[config.mk]
export PLATFORM = ihp-sg13g2
export DESIGN_NAME = shift_add_multiplier
export DESIGN_NICKNAME = d
export VERILOG_FILES = /design/src/rtl/shift_add_multiplier.sv
export SDC_FILE = /design/constraint.sdc
export NUM_CORES = 1
export LEC_CHECK = 0
export ABC_AREA = 1
export ABC_CLOCK_PERIOD_IN_PS = 2500
export BUFFER_PORTS_ARGS = -buffer_cell sg13g2_buf_2
export CAP_MARGIN = 15
export CORE_MARGIN = 20
export CORE_UTILIZATION = 51
export CTS_BUF_LIST = sg13g2_buf_8
export CTS_CLUSTER_DIAMETER = 50
export DETAILED_ROUTE_END_ITERATION = 8
export GPL_TIMING_DRIVEN = 0
export PLACE_DENSITY = 0.79
export SETUP_SLACK_MARGIN = 0.5
export SYNTH_ARGS = -nofsm -noshare
export SYNTH_HDL_FRONTEND = slang
export SYNTH_SLANG_ARGS = --single-unit
[constraint.sdc]
create_clock -name clk -period 2.5 [get_ports clk]
set_input_delay 0.25 -clock clk [delete_from_list [all_inputs] [get_ports clk]]
set_output_delay 0.25 -clock clk [all_outputs]
set_load 0.01 [all_outputs]
[src/rtl/shift_add_multiplier.sv]
// shift_add_multiplier: sequential shift-add multiplier, one multiplier bit per cycle, unsigned or two's complement.
module shift_add_multiplier #(
  parameter int A_W = 12,
  parameter int B_W = 4
) (
  input  logic                 clk,
  input  logic                 rst_n,
  input  logic                 start,
  input  logic                 clear,
  input  logic                 signed_mode,
  input  logic [A_W-1:0]       a,
  input  logic [B_W-1:0]       b,
  output logic                 busy,
  output logic                 done,
  output logic [A_W+B_W-1:0]   p
);
  localparam int P_W = A_W + B_W;
  localparam int C_W = $clog2(B_W + 1);
  typedef enum logic [1:0] {IDLE, RUN, DONE} state_t;
  state_t         state;
  logic [P_W-1:0] acc, mcand, term, acc_nx;
  logic [B_W-1:0] mplier;
  logic [C_W-1:0] cnt;
  logic           sgn;
  assign busy = state == RUN;
  assign done = state == DONE;
  // The top multiplier bit carries negative weight in two's complement, so it is subtracted.
  always_comb begin
    term   = mplier[0] ? mcand : '0;
    acc_nx = (sgn && cnt == C_W'(1)) ? acc - term : acc + term;
  end
  always_ff @(posedge clk or negedge rst_n) begin
    if (!rst_n) begin
      state  <= IDLE;
      acc    <= '0;
      mcand  <= '0;
      mplier <= '0;
      cnt    <= '0;
      sgn    <= 1'b0;
      p      <= '0;
    end else if (clear) begin
      state <= IDLE;
    end else if (state != RUN && start) begin
      state  <= RUN;
      acc    <= '0;
      mcand  <= {{B_W{a[A_W-1] & signed_mode}}, a};
      mplier <= b;
      cnt    <= C_W'(B_W);
      sgn    <= signed_mode;
    end else if (state == RUN) begin
      acc    <= acc_nx;
      mcand  <= mcand << 1;
      mplier <= mplier >> 1;
      cnt    <= cnt - C_W'(1);
      if (cnt == C_W'(1)) begin
        p     <= acc_nx;
        state <= DONE;
      end
    end else begin
      state <= IDLE;
    end
  end
endmodule

======== After elaboration in Yosys (flattened, before gate mapping) ========
Index checks and enable logic that the tools add are counted.
cells by class
  bitwise operators ....................... 3
  add/sub/neg operators ................... 3
  reductions and logical operators ........ 6
  equal/unequal tests ..................... 5
  multiplexer cells ....................... 14
operators with widths
  operator                                                                 count
  16-bit two-way mux                                                       6
  16-bit adder                                                             1
  16-bit subtractor                                                        1
  2-bit two-way mux                                                        4
  4-bit two-way mux                                                        2
  3-bit two-way mux                                                        2
  4-bit by 2-bit inequality test with 1-bit output, second input constant  1
  2-bit AND reduction                                                      2
  4-bit AND reduction                                                      1
  3-bit by 1-bit == test with 1-bit output, second input constant          1
  3-bit by 1-bit subtractor with 3-bit output, second input constant       1
  2-bit by 1-bit == test with 1-bit output, second input constant          1
  2-bit == test, second input constant                                     1
  1-bit logical AND                                                        2
  2-bit by 1-bit inequality test with 1-bit output, second input constant  1
  1-bit NOT                                                                2
  2-bit nonzero test                                                       1
  1-bit AND                                                                1
storage, ports and cells
  register bits after elaboration ......... 58
  input port bits ......................... 21

======== Depth between registers and ports, before layout ========
Gate-level depths: netlist of the first run.
  depth in word-level cells ............... 5
  gate-level depth with buffers ........... 29

======== Worst setup path after synthesis of the first run ========
OpenSTA, ideal clock, no wires.
  path kind ............................... register to register
  from .................................... reg cnt[0]
  to ...................................... reg acc[15]
  setup slack ............................. 0.435 ns
  clock period less this slack ............ 2.065 ns
  required time ........................... 2.382 ns
  stages on the path, launching flop included .. 27
  arrival ................................. 1.947 ns
  buffers on the path ..................... 1
  cells stage by stage .................... dfrbpq_1 inv_4 nor2_2 nand3_1 buf_4 nand2_2 a21oi_2 a21oi_2 o21ai_1 a21oi_2 o21ai_1 a21oi_2 nand2_2 nand2_2 nand3_1 nand2_1 nand2_1 xnor2_1 inv_1 nand2_1 nor2b_1 nand3_1 nand2_1 nand2_1 nand2_1 nand3_1 nand2_1
on the way
  word-level cells in the longest chain between the ends .. 5
RTL lines
  item                                      line  RTL
  start: declaration                        23    logic [C_W-1:0] cnt;
  start signal: assignment                  48    cnt <= C_W'(B_W);
  start signal: assignment                  54    cnt <= cnt - C_W'(1);
  3-bit by 1-bit == test with 1-bit output  30    acc_nx = (sgn && cnt == C_W'(1)) ? acc - term : acc + term;
  1-bit logical AND                         30
  16-bit two-way mux                        30
  16-bit two-way mux                        50    end else if (state == RUN) begin
  16-bit two-way mux                        43    end else if (state != RUN && start) begin
  end signal: assignment                    51    acc <= acc_nx;
  end: declaration                          21    logic [P_W-1:0] acc, mcand, term, acc_nx;
Every way passes these cells. The select of a mux whose other input is x is not followed.
A chain may end at the register's enable or synchronous reset.

======== Worst setup path after layout of the first run ========
  from .................................... reg cnt[0]
  to ...................................... reg acc[1]
Same word-level chain as after synthesis.

==> results of run 1 <==
-- cell type report --
class	instances	area (µm²)	area share, %
multi-input combinational	289	2870	36.3
clock buffer	17	401	5.07
sequential	58	2840	36.0
buffer	14	116	1.47
clock inverter	15	81.6	1.03
timing repair buffer	150	1300	16.5
inverter	51	292	3.69
-- per-layer routing --
| layer | global-route usage, % | vias up | part of all wire, % |
|---|---|---|---|
| Metal1 | - | 1706 | - |
| Metal5 | 0 | - | 0 |
| Metal4 | 0.213 | 0 | 6.8 |
| Metal2 | 23.9 | 1540 | 55 |
| Metal3 | 11.6 | 153 | 38 |
-- final timing paths --
| check | startpoint | to | slack, ns | cells past startpoint |
|---|---|---|---|---|
| setup / recovery | cnt[0] | acc[1] | -0.06 | 30 |
| min in group asynchronous | rst_n | p[1] | 0.38 | 2 |
| hold reg to reg | p[4] | p[4] | 0.29 | 2 |
| hold / removal | a[0] | mcand[0] | 0.21 | 3 |
| setup reg to reg | cnt[0] | acc[1] | -0.06 | 30 |
| max in group asynchronous | rst_n | acc[8] | 1.59 | 4 |
-- flip-flops by register name (all words and copies together), names as in the netlist --
| register | cells |
|---|---|
| state | 2 |
| cnt | 3 |
| acc | 16 |
| p | 16 |
| mplier | 4 |
| mcand | 16 |
| sgn | 1 |
-- worst min-delay path, cell delays in order --
cell and delay (ns):
buf_2 0.06, inv_1 0.04, o21ai_1 0.06
-- metrics by stage --
stage          worst slack, ns  util [%]  area [µm²]  hold WS (ns)
2_1_floorplan            0.453         -        6030         0.265
3_3_place_gp             0.177      55.7        6370         0.277
3_5_place_dp            -0.123      57.2        6540         0.282
4_1_cts                  0.194      67.2        7690         0.204
5_1_grt                 -0.213      69.2        7910         0.199
6_report               -0.0622      69.2        7910         0.212
-- synth_stat cells --
cell	count
a22oi_1	5
buf_4	2
nor2_2	1
nor2b_1	4
nand2b_1	20
inv_1	49
inv_4	1
nor2_1	13
a21oi_2	6
buf_1	12
a21oi_1	9
nand2_1	101
nand2_2	9
nand3_1	18
a21o_1	2
xor2_1	8
o21ai_1	55
inv_2	1
mux2_1	12
xnor2_1	24
and2_1	2
dfrbpq_1	58
-- logic make-up (layout without fill, tap and decap cells) --
logic type,Yosys count,after routing,share of synthesized area [%]
simple gates,168,168,22.2
compound gates,77,77,12.4
buf+inv,65,247,6.67
flops,58,58,47.3
xor+xnor,32,32,7.73
mux,12,12,3.62
-- placed cells by master, fill, tap and decap left out, types with 2 or more instances in the layout --
cell type,count
buf_1,95
nand2_1,81
inv_1,62
buf_2,62
dfrbpq_1,56
o21ai_1,55
nand2_2,29
xnor2_1,24
buf_8,21
nand2b_1,19
nand3_1,18
mux2_1,12
nor2_1,10
xor2_1,8
a21oi_1,8
a21oi_2,7
a22oi_1,5
nor2_2,4
nor2b_2,3
buf_4,2
inv_4,2
inv_2,2
a21o_1,2
and2_1,2
dfrbpq_2,2
-- timing repair --
item,in CTS,in global routing
pin swaps,12,16
setup buffers,76,13
setup endpoints to repair,18,26
resized for setup,24,38
==> metrics.md, run 1 <==
| Metric | Value |
|---|---|
| Status | `finished with violations` |
| Failing checks | `fanout limit, setup timing` |
| Largest fanout on the critical path | `5` |
| First-pass GRT wire length | `20.5 mm` |
| Core Area | `11400 µm²` |
| Nets | `602` |
| Number of global-route vias before repair | `3219` |
| Final WS setup | `-0.0622 ns` |
| RSZ-0062 raised after global routing | `true` |
| Initial antenna violation count | `0` |
| First-iteration detailed-routing DRC count | `325` |
| # placed instances | `473` |
| WL per Instance | `23.2 µm` |
| Post-DRT Antenna Nets | `0` |
| Initial Util | `52.6%` |
| CP peak stage delay | `0.20 ns` |
| Max-Cap Viols | `0` |
| Routed wl Metal4 | `935 µm` |
| Critical path's most frequent cell | `buf_2` |
| # IOs | `39` |
| Area Growth Syn to Fin | `31.7%` |
| Leading area contributor after synthesis | `dfrbpq_1` |
| Critical path required time | `2.59 ns` |
| Site Rows | `28` |
| Buffers on Ports | `38` |
| Top post-synthesis cells by area | `dfrbpq_1 (47%), nand2_1 (12%), o21ai_1 (8.3%), xnor2_1 (5.8%), inv_1 (4.4%)` |
| Fmax | `390 MHz` |
| Synthesized area | `6010 µm²` |
| Htree depth | `4` |
| Inserted Clock Buffers | `17` |
| Worst path bufs/invs | `22` |
| Vias per std cell | `5.72` |
| Final Hold Viols | `0` |
| Drt pass-1 iters | `4` |
| Startpoint types | `flop` |
| Filler cell count | `547` |
| Final Skew | `0.00628 ns` |
| Gpl congestion | `0.501` |
| Max-fanout violation count | `1` |
| Clock root buffer | `buf_8` |
| CP arrival | `2.66 ns` |
| Clock buffer depth | `2` |
| Grt ovf | `0` |
| Synthesized net count | `433` |
| CTS clock-pin slew for the worst setup and hold paths | `0.03 ns` |
| Clock latency on the worst-skew pair | `0.23 ns` |
| Die W | `149 µm` |
| Tap cells | `0` |
| Gr usage total | `8.51%` |
| Top cell type's share of synthesized area | `47.3%` |
| Clock sinks | `58` |
| Metal3 routed WL | `5.31 mm` |
| Metal2 WL | `7.55 mm` |
| TritonCTS clock tree | `done` |
| Syn Inst Count | `412` |
| Unique masters post-synth | `22` |
| Sequential area share after synthesis | `47.3%` |
| Largest delay share family, worst path | `buffers and inverters` |
| Largest net degree at the start of global routing | `17` |
| Final Cycle Share | `102%` |
| ANT cells | `0` |
| Cell at the slowest stage of the critical path | `dfrbpq_2` |
| Fin cells | `594` |
| Hpwl dp | `8.70 mm` |
| Final Max Slew Viols | `0` |
| Total Die Area | `22100 µm²` |
| Post-layout minimum cycle time | `2.56 ns` |
| Slew HR | `89.7%` |
| Post-cts hold buffer count | `0` |
| Total Routed Length | `13.8 mm` |
| Register bit count reported by yosys | `58` |
| Fraction of layout instances using a drive strength above 1 | `22.9%` |
| Endpoints failing setup | `9` |
| Critical path type | `flop to flop` |
| Synthesized area per cell | `14.6 µm²` |
| Sum Neg Setup Slack | `-0.231 ns` |
| Syn. warnings | `1` |
| Setup crit end kind | `flop` |
| Least-Margin Pin Slew | `0.258 ns` |
| DR vias | `3399` |
| Chip height | `149 µm` |
| DRC Markers | `0` |
| Worst hold path type | `input port to flop` |
Power of run 1 is left out: the tool's default activity adds up to more than one toggle a clock period on the data nets, which glitch-free logic cannot reach.
==> inputs of run 2 (changes only) <==
--- a/config.mk
+++ b/config.mk
@@ -11,11 +11,11 @@
 export CAP_MARGIN = 15
 export CORE_MARGIN = 20
 export CORE_UTILIZATION = 51
-export CTS_BUF_LIST = sg13g2_buf_8
 export CTS_CLUSTER_DIAMETER = 50
 export DETAILED_ROUTE_END_ITERATION = 8
 export GPL_TIMING_DRIVEN = 0
 export PLACE_DENSITY = 0.79
+export REMOVE_ABC_BUFFERS = 1
 export SETUP_SLACK_MARGIN = 0.5
 export SYNTH_ARGS = -nofsm -noshare
 export SYNTH_HDL_FRONTEND = slang
==> run 2 against run 1 <==
Against the previous run: the run ends with fanout limit unresolved; via count is 11% lower; clock-buffer cell count did not move; routed wire length decreased by 14%; largest cell class unchanged; critical endpoint is now p[14]; global-route usage decreased by 1.0 points; critical path depth decreased by 3; core utilization shrank 5.0 points; sequential share of layout area grew 2.8 points.
==> metrics.md, run 2 (synthesis results as in run 1) <==
| Metric | Value |
|---|---|
| Critical path's most frequent cell | `nand2_2` |
| Status | `finished with violations` |
| Number of global-route vias before repair | `2964 (-7.9%)` |
| Worst hold path type | `input port to flop` |
| Initial antenna violation count | `0 (unchanged)` |
| Vias per std cell | `5.73 (about the same)` |
| Site Rows | `28 (unchanged)` |
| CP arrival | `2.62 ns (-0.04 ns)` |
| Metal2 WL | `6.36 mm (-16%)` |
| Worst path bufs/invs | `4 (-82%)` |
| First-pass GRT wire length | `18.3 mm (-11%)` |
| Final Skew | `0.00364 ns (-0.00264 ns)` |
| Fmax | `416 MHz (+6.5%)` |
| Endpoints failing setup | `0 (-9)` |
| WL per Instance | `22.4 µm (-3.5%)` |
| Clock latency on the worst-skew pair | `0.33 ns (+0.10 ns)` |
| Critical path type | `flop to flop` |
| Buffers on Ports | `38 (unchanged)` |
| Total Routed Length | `11.8 mm (-14%)` |
| RSZ-0062 raised after global routing | `true` |
| Routed wl Metal4 | `531 µm (-43%)` |
| Chip height | `149 µm (unchanged)` |
| Tap cells | `0 (unchanged)` |
| Clock root buffer | `buf_4` |
| Die W | `149 µm (unchanged)` |
| Core Area | `11400 µm² (unchanged)` |
| # placed instances | `469 (-0.85%)` |
| Clock sinks | `58 (unchanged)` |
| Design area | `7330 µm² (-7.3%)` |
| Total Die Area | `22100 µm² (unchanged)` |
| Grt ovf | `0 (unchanged)` |
| Final Hold Viols | `0 (unchanged)` |
| First-iteration detailed-routing DRC count | `186 (-43%)` |
| Largest net degree at the start of global routing | `17 (unchanged)` |
| Largest delay share family, worst path | `simple AND/OR/NAND/NOR gates` |
| Largest fanout on the critical path | `5 (unchanged)` |
| Setup crit end kind | `flop` |
| Gr usage total | `7.46% (-1.0 points)` |
| R2r startpoint | `cnt[0]` |
| Hold_sp | `b[3]` |
| Post-DRT Antenna Nets | `0 (unchanged)` |
| TritonCTS clock tree | `done` |
| Failing checks | `fanout limit` |
| # IOs | `39 (unchanged)` |
| Most frequent cells in the layout | `nand2_1 (83), buf_1 (58), dfrbpq_1 (56)` |
| Initial Util | `52.6% (unchanged)` |
| Inserted Clock Buffers | `17 (unchanged)` |
| Clock buffer depth | `2 (unchanged)` |
| DRC Markers | `0 (unchanged)` |
| Slew HR | `90.1% (+0.38 points)` |
| Max-Cap Viols | `0 (unchanged)` |
| Gpl congestion | `0.500 (about the same)` |
| Nets | `545 (-9.5%)` |
| Least-Margin Pin Slew | `0.249 ns (-0.00952 ns)` |
| Top flop regs | `acc (16), mcand (16), p (16)` |
| Worst setup path startpoint | `cnt[0]` |
| Startpoint types | `flop` |
| CTS clock-pin slew for the worst setup and hold paths | `0.03 ns (about the same)` |
| DR vias | `3024 (-11%)` |
| Area Growth Syn to Fin | `22.1%` |
| Commonest non-fill, non-tap cell in the layout | `nand2_1` |
| Area after DPL | `6480 µm² (-0.97%)` |
| Fraction of layout instances using a drive strength above 1 | `21.0% (-1.9 points)` |
| Reg2reg setup slack | `0.09 ns (+0.16 ns)` |
| Post-layout minimum cycle time | `2.41 ns (-0.157 ns)` |
| Max-fanout violation count | `1 (unchanged)` |
| Final Max Slew Viols | `0 (unchanged)` |
| Cell at the slowest stage of the critical path | `dfrbpq_2` |
| Final Cycle Share | `96.2% (-6.3 points)` |
| ANT cells | `0 (unchanged)` |
| Htree depth | `4 (unchanged)` |
| Metal3 routed WL | `4.95 mm (-6.7%)` |
| Drt pass-1 iters | `4 (unchanged)` |
| Critical path required time | `2.71 ns (+0.12 ns)` |
| CP peak stage delay | `0.20 ns (about the same)` |
| Hpwl dp | `8.40 mm (-3.5%)` |
| Fin cells | `528 (-11%)` |
## run 2: worst paths after layout
path	end	cells after the start
worst max-delay path	p[14]	27
min in group asynchronous	mcand[9]	3
worst min-delay path	mplier[3]	3
worst max register to register	p[14]	27
max in group asynchronous	mcand[3]	5
worst min register to register	mplier[2]	2
## run 2: area by class of cell
type,instances,area (µm²)
Fill cell,588,4100
Timing Repair Buffer,107,920
Sequential cell,58,2840
Clock buffer,17,392
Inverter,51,292
Clock inverter,6,32.7
Multi-Input combinational cell,289,2850
## run 2: worst register-to-register path, stage by stage, from the launching register on
cell	delay, ns
dfrbpq_2	0.20
inv_4	0.03
nor2_2	0.07
nand3_1	0.09
buf_4	0.10
buf_8	0.08
nand2_2	0.05
a21oi_2	0.07
a21oi_2	0.08
o21ai_1	0.11
a21oi_2	0.10
o21ai_1	0.10
a21oi_2	0.09
nand2_2	0.06
nand2_2	0.05
xnor2_1	0.12
xnor2_1	0.13
nand3_1	0.16
nand2_2	0.07
nand2_2	0.06
buf_1	0.09
nand2_2	0.05
nand2_2	0.05
nand3_1	0.05
nand2_1	0.08
nand2_2	0.05
nand3_1	0.08
nand2_1	0.04
## run 2: repair_timing
| item | 4_1_cts | 5_1_grt |
|---|---|---|
| setup buffers | 22 | 14 |
| pin swaps | 13 | 20 |
| endpoints found under the hold margin | 0 | 0 |
| setup endpoints to repair | 28 | 25 |
| hold buffers | 0 | 0 |
| resized for setup | 29 | 16 |
## run 2: per-stage QoR
step | util (%) | TNS [ns] | setup slack [ns] | hold WS, ns
2_1_floorplan | - | 0 | 0.0104 | 0.265
3_3_place_gp | 54.6 | -16.85 | -0.908 | 0.275
3_5_place_dp | 56.7 | -1.07 | -0.203 | 0.282
4_1_cts | 62.7 | 0 | 0.159 | 0.0848
5_1_grt | 64.2 | -0.243 | -0.0797 | 0.0708
6_report | 64.2 | 0 | 0.0949 | 0.0993
## run 2: metal layers
layer   GRT usage (%)  part of all wire [%]  up-vias
Metal3           11.4                    42       84
Metal5              0                     0        -
Metal4              0                   4.5        0
Metal1              -                     -     1580
Metal2           19.4                    54     1360
Power of run 2 is left out for the same reason.
==> inputs of run 3 (changes only) <==
--- a/config.mk
+++ b/config.mk
@@ -9,12 +9,13 @@
 export ABC_CLOCK_PERIOD_IN_PS = 2500
 export BUFFER_PORTS_ARGS = -buffer_cell sg13g2_buf_2
 export CAP_MARGIN = 15
+export CORE_ASPECT_RATIO = 1.25
 export CORE_MARGIN = 20
-export CORE_UTILIZATION = 51
+export CORE_UTILIZATION = 55
 export CTS_CLUSTER_DIAMETER = 50
 export DETAILED_ROUTE_END_ITERATION = 8
 export GPL_TIMING_DRIVEN = 0
-export PLACE_DENSITY = 0.79
+export PLACE_DENSITY = 0.84
 export REMOVE_ABC_BUFFERS = 1
 export SETUP_SLACK_MARGIN = 0.5
 export SYNTH_ARGS = -nofsm -noshare
==> run 3 against run 2 <==
Against the previous run: the flow finishes with violations (fanout limit, setup timing); setup slack worse by 0.12 ns; routed wire length up 11%; non-clock buffer count up 15; critical path depth unchanged; maximum frequency down 4.9%; via count up 8.0%; worst hold slack worse by 0.0081 ns; highest routed layer is now Metal5; largest cell class unchanged; core utilization up 6.6 points.
==> metrics.md, run 3 (synthesis results as in run 1) <==
| Metric | Value |
|---|---|
| Status | `finished with violations` |
| Failing checks | `fanout limit, setup timing` |
| Metal3 routed WL | `5.06 mm (+2.3%)` |
| Fraction of layout instances using a drive strength above 1 | `20.6% (-0.40 points)` |
| Hold endpoint | `mcand[0]` |
| Startpoint types | `flop` |
| Hold_ws | `0.0913 ns (-0.00805 ns)` |
| Final WS setup | `-0.0289 ns (-0.124 ns)` |
| Final Max Slew Viols | `0 (unchanged)` |
| Least-Margin Pin Slew | `0.251 ns (+0.00189 ns)` |
| RR Endpoint | `acc[15]` |
| Commonest non-fill, non-tap cell in the layout | `nand2_1` |
| RSZ-0062 raised after global routing | `true` |
| Tap cells | `0 (unchanged)` |
| First-iteration detailed-routing DRC count | `209 (+12%)` |
| First-pass GRT wire length | `18.7 mm (+2.3%)` |
| Final Hold Viols | `0 (unchanged)` |
| Chip height | `157 µm (+5.6%)` |
| FF-to-FF path depth | `27 (unchanged)` |
| Final Skew | `0.00645 ns (+0.00281 ns)` |
| DR vias | `3267 (+8.0%)` |
| Initial Util | `56.9% (+4.3 points)` |
| Fmax | `395 MHz (-4.9%)` |
| Worst hold path type | `input port to flop` |
| Gpl congestion | `0.514 (+2.7%)` |
| Buffers on Ports | `38 (unchanged)` |
| Top flop regs | `acc (16), mcand (16), p (16)` |
| Hold Crit Depth | `3 (unchanged)` |
| Metal2 WL | `7.01 mm (+10%)` |
| R2r startpoint | `cnt[0]` |
| WL per Instance | `24.3 µm (+8.4%)` |
| Max-fanout violation count | `1 (unchanged)` |
| Inserted Clock Buffers | `17 (unchanged)` |
| Grt ovf | `0 (unchanged)` |
| Die W | `133 µm (-10%)` |
| Initial antenna violation count | `0 (unchanged)` |
| Post-layout minimum cycle time | `2.53 ns (+0.124 ns)` |
| TritonCTS clock tree | `done` |
| Area Growth Syn to Fin | `24.4%` |
| Most frequent cells in the layout | `nand2_1 (83), buf_1 (70), dfrbpq_1 (56)` |
| Nets | `560 (+2.8%)` |
| Max-Cap Viols | `0 (unchanged)` |
| Largest net degree at the start of global routing | `17 (unchanged)` |
| DRC Markers | `0 (unchanged)` |
| Routed wl Metal4 | `1.11 mm (+110%)` |
| Slew HR | `90.0% (about the same)` |
| Number of global-route vias before repair | `2895 (-2.3%)` |
| Endpoints failing setup | `7 (+7)` |
| Vias per std cell | `6.02 (+5.1%)` |
| Critical path type | `flop to flop` |
| Hpwl dp | `8.44 mm (+0.39%)` |
| Hold_sp | `a[0]` |
| Total Routed Length | `13.2 mm (+11%)` |
| Filler cell count | `467 (-21%)` |
| Clock latency on the worst-skew pair | `0.33 ns (about the same)` |
| Drt pass-1 iters | `4 (unchanged)` |
| Core Area | `10600 µm² (-7.6%)` |
| ANT cells | `0 (unchanged)` |
| Clock root buffer | `buf_4` |
| Reg2reg setup slack | `-0.03 ns (-0.12 ns)` |
| Post-DRT Antenna Nets | `0 (unchanged)` |
| # IOs | `39 (unchanged)` |
| CP arrival | `2.74 ns (+0.12 ns)` |
| Critical path required time | `2.71 ns (about the same)` |
| Setup crit end kind | `flop` |
| Htree depth | `4 (unchanged)` |
| Largest fanout on the critical path | `5 (unchanged)` |
| Gr usage total | `8.22% (+0.75 points)` |
| Site Rows | `30 (+7.1%)` |
| Final Cycle Share | `101% (+5.0 points)` |
| Clock sinks | `58 (unchanged)` |
| Total Die Area | `20900 µm² (-5.1%)` |
| Clock buffer depth | `2 (unchanged)` |
| CTS clock-pin slew for the worst setup and hold paths | `0.03 ns (about the same)` |
run 3: cell types whose count changed in the layout (fill, tap and decap cells not counted), sizes merged:
cell | previous run | this run
buf | 124 | 139
run 3: repair_timing:
item,in CTS,in global routing
pin swaps,14,16
setup buffers,28,25
endpoints found under the hold margin,0,0
endpoints found under the setup margin,20,25
gates resized for setup,28,23
hold buffers,0,0
run 3: metrics by stage:
step / setup TNS [ns] / instance area, µm² / setup slack [ns] / cells / utilization [%]
2_1_floorplan: 0 / 5890 / 0.0104 / 398 / -
3_3_place_gp: -17.20 / 6240 / -0.943 / 436 / 59.1
3_5_place_dp: -1.49 / 6460 / -0.256 / 467 / 61.2
4_1_cts: 0 / 7210 / 0.159 / 518 / 68.3
5_1_grt: -2.07 / 7470 / -0.214 / 543 / 70.8
6_report: -0.147 / 7470 / -0.0289 / 543 / 70.8
run 3: critical path, cell delays in order (launching register included):
cell and delay [ns]:
dfrbpq_2 0.19, inv_4 0.03, nor2_2 0.08, nand3_1 0.19, buf_8 0.14, buf_8 0.08
nand2_2 0.05, a21oi_2 0.08, a21oi_2 0.09, o21ai_1 0.10, a21oi_2 0.09, xnor2_1 0.13
buf_2 0.12, a21o_1 0.10, o21ai_1 0.06, nand2_2 0.05, nand2_2 0.06, nand2_2 0.04
nand3_1 0.13, nand2_2 0.09, nand2_2 0.06, nand2_2 0.04, nand3_1 0.13, nand2_2 0.06
nand2_2 0.06, nand2_2 0.05, nand3_1 0.08, nand2_1 0.04
run 3: metal layers:
layer   vias up  track usage, %  share of wire, %
Metal5        -               0              0.11
Metal4        2           0.185               8.4
Metal3      176            11.4                38
Metal2     1475            23.0                53
Metal1     1614               -                 -
run 3: worst max-delay path by stage:
stage | startpoint | end | slack (ns) | cells past startpoint
after floorplan | state[1] | cnt[2] | 0.01 | 9
after global placement | start | cnt[2] | -0.94 | 8
after detailed placement | cnt[0] | p[15] | -0.26 | 29
after CTS | cnt[0] | acc[15] | 0.16 | 26
after global routing | cnt[0] | p[14] | -0.21 | 28
final | cnt[0] | acc[15] | -0.03 | 27
run 3: cell type report:
class | count | area [µm²] | share of cell area [%]
multi-input combinational | 289 | 2850 | 38.1
sequential | 58 | 2840 | 38.1
timing repair buffer | 122 | 1070 | 14.3
clock buffer | 17 | 392 | 5.24
inverter | 51 | 285 | 3.81
clock inverter | 6 | 32.7 | 0.437
Power of run 3 is left out for the same reason.
